$ cat src/rtl/conv_feeder_pkg.sv
// Shared constants for the convolution frame feeder: pixel/word geometry,
// kernel pattern codes, the pad-width lookup and FSM state encodings.
package conv_feeder_pkg;

  localparam int PIX_W        = 8;
  localparam int WORD_W       = 256;
  localparam int PIX_PER_WORD = 32;
  localparam int SLOT_W       = $clog2(PIX_PER_WORD);

  localparam logic [2:0] pattern_3x3 = 3'd1;
  localparam logic [2:0] pattern_5x5 = 3'd2;
  localparam logic [2:0] pattern_7x7 = 3'd3;

  localparam logic [2:0] st_idle   = 3'd0;
  localparam logic [2:0] st_toppad = 3'd1;
  localparam logic [2:0] st_pix    = 3'd2;
  localparam logic [2:0] st_botpad = 3'd3;
  localparam logic [2:0] st_drain  = 3'd4;

  // Border width each side for a kernel: (k-1)/2, unknown codes get none.
  function automatic logic [1:0] pad_width(input logic [2:0] mode);
    case (mode)
      pattern_3x3: return 2'd1;
      pattern_5x5: return 2'd2;
      pattern_7x7: return 2'd3;
      default:     return 2'd0;
    endcase
  endfunction

endpackage

$ cat src/rtl/conv_feeder_fifo.sv
// Single-clock word FIFO; the read port is registered so rd_data/rd_valid
// appear one cycle after a pop and rd_data holds between pops.
module conv_feeder_fifo
  import conv_feeder_pkg::*;
#(
  parameter int depth = 4
) (
  input  logic                        clk,
  input  logic                        reset,
  input  logic                        push,
  input  logic [WORD_W-1:0]           push_data,
  input  logic                        pop,
  output logic                        full,
  output logic                        empty,
  output logic [$clog2(depth):0]      count,
  output logic [WORD_W-1:0]           rd_data,
  output logic                        rd_valid
);

  localparam int AW = $clog2(depth);
  localparam int CW = AW + 1;

  logic [WORD_W-1:0] mem [depth];
  logic [AW-1:0]     wr_ptr;
  logic [AW-1:0]     rd_ptr;
  logic              do_push;
  logic              do_pop;

  always_comb begin
    full    = (count == CW'(depth));
    empty   = (count == '0);
    do_push = push && !full;
    do_pop  = pop && !empty;
  end

  always_ff @(posedge clk) begin
    if (do_push) mem[wr_ptr] <= push_data;
  end

  // Depth is a power of two, so the pointers wrap naturally.
  always_ff @(posedge clk or posedge reset) begin
    if (reset) begin
      wr_ptr   <= '0;
      rd_ptr   <= '0;
      count    <= '0;
      rd_data  <= '0;
      rd_valid <= 1'b0;
    end else begin
      rd_valid <= do_pop;
      if (do_push) wr_ptr <= wr_ptr + 1'b1;
      if (do_pop) begin
        rd_ptr  <= rd_ptr + 1'b1;
        rd_data <= mem[rd_ptr];
      end
      case ({do_push, do_pop})
        2'b10:   count <= count + 1'b1;
        2'b01:   count <= count - 1'b1;
        default: count <= count;
      endcase
    end
  end

endmodule

$ cat src/rtl/conv_feeder.sv
// Packs a raster pixel stream into 32-pixel words with a kernel-sized zero
// border and hands one word to the convolution engine per request pulse.
module conv_feeder
  import conv_feeder_pkg::*;
#(
  parameter int width     = 1920,
  parameter int height    = 1080,
  parameter int fifoDepth = 4,
  parameter int pendW     = 8
) (
  input  logic              clk,
  input  logic              reset,
  input  logic              iStart,
  input  logic [2:0]        mode,
  input  logic [PIX_W-1:0]  iPix,
  input  logic              iPixValid,
  output logic              oPixReady,
  input  logic              iReq,
  output logic [WORD_W-1:0] oData,
  output logic              oValid,
  output logic              oBusy,
  output logic              oDone,
  output logic [2:0]        dbg_state,
  output logic [pendW-1:0]  dbg_pending
);

  // Handshakes: a pixel transfers on a clock edge where iPixValid and
  // oPixReady are both high; each iReq pulse asks for one word, and every
  // word is delivered as a single-cycle oValid with oData alongside.

  localparam int COL_W = $clog2(width + 6 + PIX_PER_WORD) + 1;
  localparam int ROW_W = $clog2(height + 7) + 1;
  localparam int CNT_W = $clog2(fifoDepth) + 1;

  logic [2:0]               state;
  logic [2:0]               state_nx;
  logic [2:0]               mode_q;
  logic [1:0]               pad;
  logic [COL_W-1:0]         col;
  logic [COL_W-1:0]         row_slots;
  logic [COL_W-1:0]         pad_col;
  logic [COL_W-1:0]         pix_end;
  logic [ROW_W-1:0]         row;
  logic [ROW_W-1:0]         phase_rows;
  logic [WORD_W-PIX_W-1:0]  acc;
  logic [PIX_W-1:0]         cur_byte;
  logic                     active;
  logic                     pixel_slot;
  logic                     advance;
  logic                     word_done;
  logic                     row_end;
  logic                     phase_end;
  logic                     fifo_full;
  logic                     fifo_empty;
  logic [CNT_W-1:0]         fifo_count;
  logic                     pop;
  logic                     last_pop;
  logic [pendW-1:0]         pending;

  assign pad = pad_width(mode_q);

  // Row geometry: each row is rounded up to whole words of slots.
  always_comb begin
    row_slots = COL_W'(((width + 2 * int'(pad) + PIX_PER_WORD - 1) / PIX_PER_WORD)
                       * PIX_PER_WORD);
    pad_col   = COL_W'(pad);
    pix_end   = COL_W'(width + int'(pad));
  end

  always_comb begin
    active     = (state == st_toppad) || (state == st_pix) || (state == st_botpad);
    pixel_slot = (state == st_pix) && (col >= pad_col) && (col < pix_end);
    advance    = active && !fifo_full && (!pixel_slot || iPixValid);
    cur_byte   = pixel_slot ? iPix : '0;
    word_done  = advance && (col[SLOT_W-1:0] == {SLOT_W{1'b1}});
    row_end    = advance && (col == row_slots - 1'b1);
    phase_rows = (state == st_pix) ? ROW_W'(height) : ROW_W'(pad);
    phase_end  = row_end && (row == phase_rows - 1'b1);
  end

  assign oPixReady = pixel_slot && !fifo_full;

  // Zero-height pad phases are skipped so every state entered emits rows.
  always_comb begin
    state_nx = state;
    case (state)
      st_idle:   if (iStart) state_nx = (pad_width(mode) == 2'd0) ? st_pix : st_toppad;
      st_toppad: if (phase_end) state_nx = st_pix;
      st_pix:    if (phase_end) state_nx = (pad == 2'd0) ? st_drain : st_botpad;
      st_botpad: if (phase_end) state_nx = st_drain;
      st_drain:  if (last_pop) state_nx = st_idle;
      default:   state_nx = st_idle;
    endcase
  end

  always_ff @(posedge clk or posedge reset) begin
    if (reset) begin
      state  <= st_idle;
      mode_q <= '0;
      col    <= '0;
      row    <= '0;
      acc    <= '0;
    end else begin
      state <= state_nx;
      if (state == st_idle) begin
        col <= '0;
        row <= '0;
        if (iStart) mode_q <= mode;
      end else if (advance) begin
        acc <= {acc[WORD_W-2*PIX_W-1:0], cur_byte};
        if (row_end) begin
          col <= '0;
          row <= phase_end ? '0 : row + 1'b1;
        end else begin
          col <= col + 1'b1;
        end
      end
    end
  end

  // Requests are remembered until a word is there to answer them.
  always_comb begin
    pop      = ((pending != '0) || iReq) && !fifo_empty;
    last_pop = (state == st_drain) && pop && (fifo_count == CNT_W'(1));
  end

  always_ff @(posedge clk or posedge reset) begin
    if (reset) begin
      pending <= '0;
    end else if ((state != st_idle) && (state_nx == st_idle)) begin
      pending <= '0;
    end else begin
      case ({iReq, pop})
        2'b10:   if (pending != '1) pending <= pending + 1'b1;
        2'b01:   pending <= pending - 1'b1;
        default: pending <= pending;
      endcase
    end
  end

  always_ff @(posedge clk or posedge reset) begin
    if (reset) begin
      oBusy <= 1'b0;
      oDone <= 1'b0;
    end else begin
      oBusy <= (state_nx != st_idle);
      oDone <= last_pop;
    end
  end

  conv_feeder_fifo #(
    .depth(fifoDepth)
  ) u_fifo (
    .clk      (clk),
    .reset    (reset),
    .push     (word_done),
    .push_data({acc, cur_byte}),
    .pop      (pop),
    .full     (fifo_full),
    .empty    (fifo_empty),
    .count    (fifo_count),
    .rd_data  (oData),
    .rd_valid (oValid)
  );

  assign dbg_state   = state;
  assign dbg_pending = pending;

endmodule

$ cat config.mk
export PLATFORM = asap7
export DESIGN_NAME = conv_feeder
export DESIGN_NICKNAME = d
export VERILOG_FILES = /design/src/rtl/conv_feeder_pkg.sv /design/src/rtl/conv_feeder_fifo.sv /design/src/rtl/conv_feeder.sv
export SDC_FILE = /design/constraint.sdc
export NUM_CORES = 2
export LEC_CHECK = 0
export BUFFER_PORTS_ARGS = -buffer_cell BUFx2_ASAP7_75t_R
export CAP_MARGIN = 25
export CORE_ASPECT_RATIO = 0.75
export CORE_MARGIN = 1
export CORE_UTILIZATION = 68
export CORNER = TC
export CTS_BUF_LIST = BUFx4_ASAP7_75t_R BUFx8_ASAP7_75t_R
export DETAILED_ROUTE_END_ITERATION = 16
export PLACE_DENSITY = 0.95
export SYNTH_ARGS = -nofsm -noshare
export SYNTH_HDL_FRONTEND = slang
export SYNTH_SLANG_ARGS = --single-unit
$ cat constraint.sdc
# times in ps, capacitances in fF
create_clock -name clk -period 4130 [get_ports clk]
set_input_delay 413 -clock clk [delete_from_list [all_inputs] [get_ports clk]]
set_output_delay 413 -clock clk [all_outputs]
set_load 2 [all_outputs]
==> results.txt <==
# setup viols final = 0
Clock Root Buffer = BUFx8
M3 Wirelength = 10,790 um
Share of layout cells above drive strength 1 = 0.3315
Share of flip-flops with an asynchronous set or reset = 0.3503
Leakage = 1004 nW
Setup WS post-layout = 3077 ps
GRT Util Overall = 0.1518
Multi-input gate area = 448.9 um2
Buf/Inv on CP = 5
Post-cts gate resize count = 0
RSZ-0062 raised after global routing = no
M4 wire length = 2990 um
Clk Latency, worst-skew pair = 115 ps
Commonest non-fill, non-tap cell in the layout = AND2x2
Antenna diodes = 0
Synth Warn # = 1
Syn avg cell area = 0.1455 um2
Placed insts = 7,725
Most used cell, CP = BUFx6f
Num CTS Buffers = 170
Cell variety after synth = 39
Post-synthesis instance total = 7,032
Failing checks = slew limit
Final Hold Fails = 0
Setup Buffers After CTS = 0
Pwr Density = 1500 nW/um2
Crit path largest cell delay = 129 ps
Achievable frequency = 949.7 MHz
Slowest CP cell = OR4x1
Setup CP Type = in2reg
DRT iter0 DRCs = 1,575
Fin cells = 8,048
Hold_buf cts = 0
Worst EP required = 4224 ps
DRT Pass-1 Iters = 6
Status = complete, but fails checks
Via density = 8.219
Clock Skew = 8.990 ps
Fill cells = 6,274
Reg-to-reg startpoint = mode_q[2]$_DFFE_PP0P_
Worst Hold Class = reg2reg
Core Box Area = 1497 um2
Worst-path cell chain = BUFx2 > INVx1 > AND5x1 > OA31x2 > AO21x2 > BUFx6f > OR4x1 > BUFx6f > BUFx6f > AOI21x1
Dpl ws = 3039 ps
CP Capture Type = flop
Area grow syn2layout = 6.517%
First-pass GRT wire length = 33,130 um
IO Port Bufs = 286
Worst Hold End = u_fifo.mem[1][191]$_DFFE_PP_
Clk buf depth = 3
H-tree lvl count = 4
Clk sinks = 1,576
Proportion of synthesized chip area in sequential cells = 0.4964
Period utilization = 0.2549
Largest net degree at the start of global routing = 215
ANT nets after route = 0
Vias = 66,140
Worst R2R Setup Slack = 3260 ps
Die area = 1665 um2
Number of cell rows = 124
Max capacitance violation total = 0
Critical Path Fanout Max = 84
Clk slew on worst S/H paths = 16 ps
DRC = 0
Final max-slew violation count = 135
M2 Wirelength = 6880 um
Ys flop type = DFFHQNx1
Gr ovfl total = 0
Die span in x = 46.79 um
Post-detail-place hpwl = 12,370 um
Min Tclk post-route = 1053 ps
Number of global-route vias before repair = 61,710
Die Y = 35.59 um
Worst-margin pin slew = 378.5 ps
Sum Neg Setup Slack = 0 ps
Seq. cell area = 507.9 um2
Flops & latches, synth = 1,576
VDD IR-drop max = 0.8197 mV
Critical R2R Capture = u_fifo.mem[0][210]$_DFFE_PP_
Max transition margin = -0.1827
HP Start = u_fifo.mem[1][191]$_DFFE_PP_
Critical path's top delay family = buffers and inverters
TritonCTS clock tree = done
Top Ports = 287
Final WL = 21,220 um
Syn Std Cell Area = 1023 um2
Cell Area, Placed = 1041 um2
Critical Path Stages = 10
Cell depth of the worst min-delay path = 1
GPL Wtd Cong = 0.5653
Wirelength per Cell = 2.636 um
Arrival @ worst endpoint = 1147 ps
Nets = 7,605
Finished Cell Area = 1090 um2
Most frequent cells in the layout = AND2x2, AOI21x1, DFFHQNx1, DFFASRHQNx1, TIEHIx1
Worst setup SP type = input pin
Initial Utilization = 0.6834
FF-to-FF path depth = 9
[state kept, by name, indices dropped and copies added (netlist names)]
name	cells
acc	248
col	12
dbg_pending	8
dbg_state	3
mode_q	3
oBusy	1
oDone	1
row	12
u_fifo.count	3
u_fifo.mem	1024
u_fifo.rd_data	256
u_fifo.rd_ptr	2
u_fifo.rd_valid	1
u_fifo.wr_ptr	2
[layer usage]
layer	part of all wire	track usage	vias up
M5	0.026	0.02748	2
M6	0.000047	0	0
M2	0.32	0.3609	36330
M3	0.51	0.3207	5501
M4	0.14	0.03293	566
M7	0	0	-
M1	-	-	23750
[synthesized netlist by cell type, types with 6 or more instances]
cell type | instances | area share
NAND2x1 | 362 | 0.031
AND3x1 | 133 | 0.011
AOI21x1 | 1288 | 0.15
OA211x2 | 68 | 0.0078
AND4x1 | 14 | 0.0014
OR2x2 | 9 | 0.00077
XNOR2x2 | 18 | 0.0028
BUFx6f | 22 | 0.0031
OR3x1 | 162 | 0.014
BUFx12f | 24 | 0.0062
OA21x2 | 341 | 0.034
OAI21x1 | 128 | 0.015
NOR2x1 | 37 | 0.0032
OR4x1 | 15 | 0.0015
BUFx3 | 63 | 0.0054
DFFHQNx1 | 1024 | 0.29
INVx1 | 482 | 0.021
AO221x1 | 116 | 0.017
XOR2x2 | 6 | 0.00094
BUFx2 | 413 | 0.029
AND2x2 | 1435 | 0.12
DFFASRHQNx1 | 552 | 0.20
AO21x1 | 283 | 0.024
OR5x1 | 7 | 0.00080
[worst max-delay path by stage]
stage                     startpoint                            to  slack (ps)
after floorplan                reset            acc[0]$_DFFE_PP0P_        2174
after global placement     iPixValid  u_fifo.mem[3][145]$_DFFE_PP_        3044
after detailed placement   iPixValid  u_fifo.mem[3][158]$_DFFE_PP_        3039
after CTS                  iPixValid  u_fifo.mem[3][154]$_DFFE_PP_        3156
after global routing       iPixValid  u_fifo.mem[3][208]$_DFFE_PP_        3108
final                      iPixValid  u_fifo.mem[0][210]$_DFFE_PP_        3077
[final cells by class]
cell class | instances | share of cell area
tap | 311 | 0.008322
multi-input combinational | 4450 | 0.4120
clock buffer | 298 | 0.04222
sequential | 1576 | 0.4660
clock inverter | 23 | 0.001913
inverter | 483 | 0.01952
tie | 552 | 0.02216
timing repair buffer | 355 | 0.02788
[power breakdown]
group,internal [mW],switching [mW]
Clock,0.212,0.160
Combinational,0.241,0.338
Sequential,0.588,0.0942
[kinds of logic (layout without fill, tap and decap cells)]
logic type	Yosys count	in the layout	synth area share
compound gates	2239	2239	0.2466
simple gates	2186	2186	0.1882
flops	1576	1576	0.4964
buf+inv	1005	1159	0.06477
xor+xnor	24	24	0.003762
fa+ha+maj	1	1	0.0001995
other cells	1	552	0.00004275
[stage by stage]
step                hold WS [ps]  power [mW]  utilization
finish                     51.16       1.635       0.7280
global route               52.27       1.675       0.7280
CTS                        51.56       1.626       0.7274
detailed placement         51.49       1.266       0.6953
global placement           51.09       1.256       0.6950
floorplan                  50.06       1.160            -
[worst reg2reg max path, stage delays in order, from the launching register on]
cell and delay [ps]:
DFFASRHQNx1 92, AND4x1 62, NAND3x1 20, OA31x2 32
AO21x2 59, BUFx6f 64, OR4x1 177, BUFx6f 80
BUFx6f 112, AOI21x1 148
Note: power is estimated with default switching activity, not from simulation.
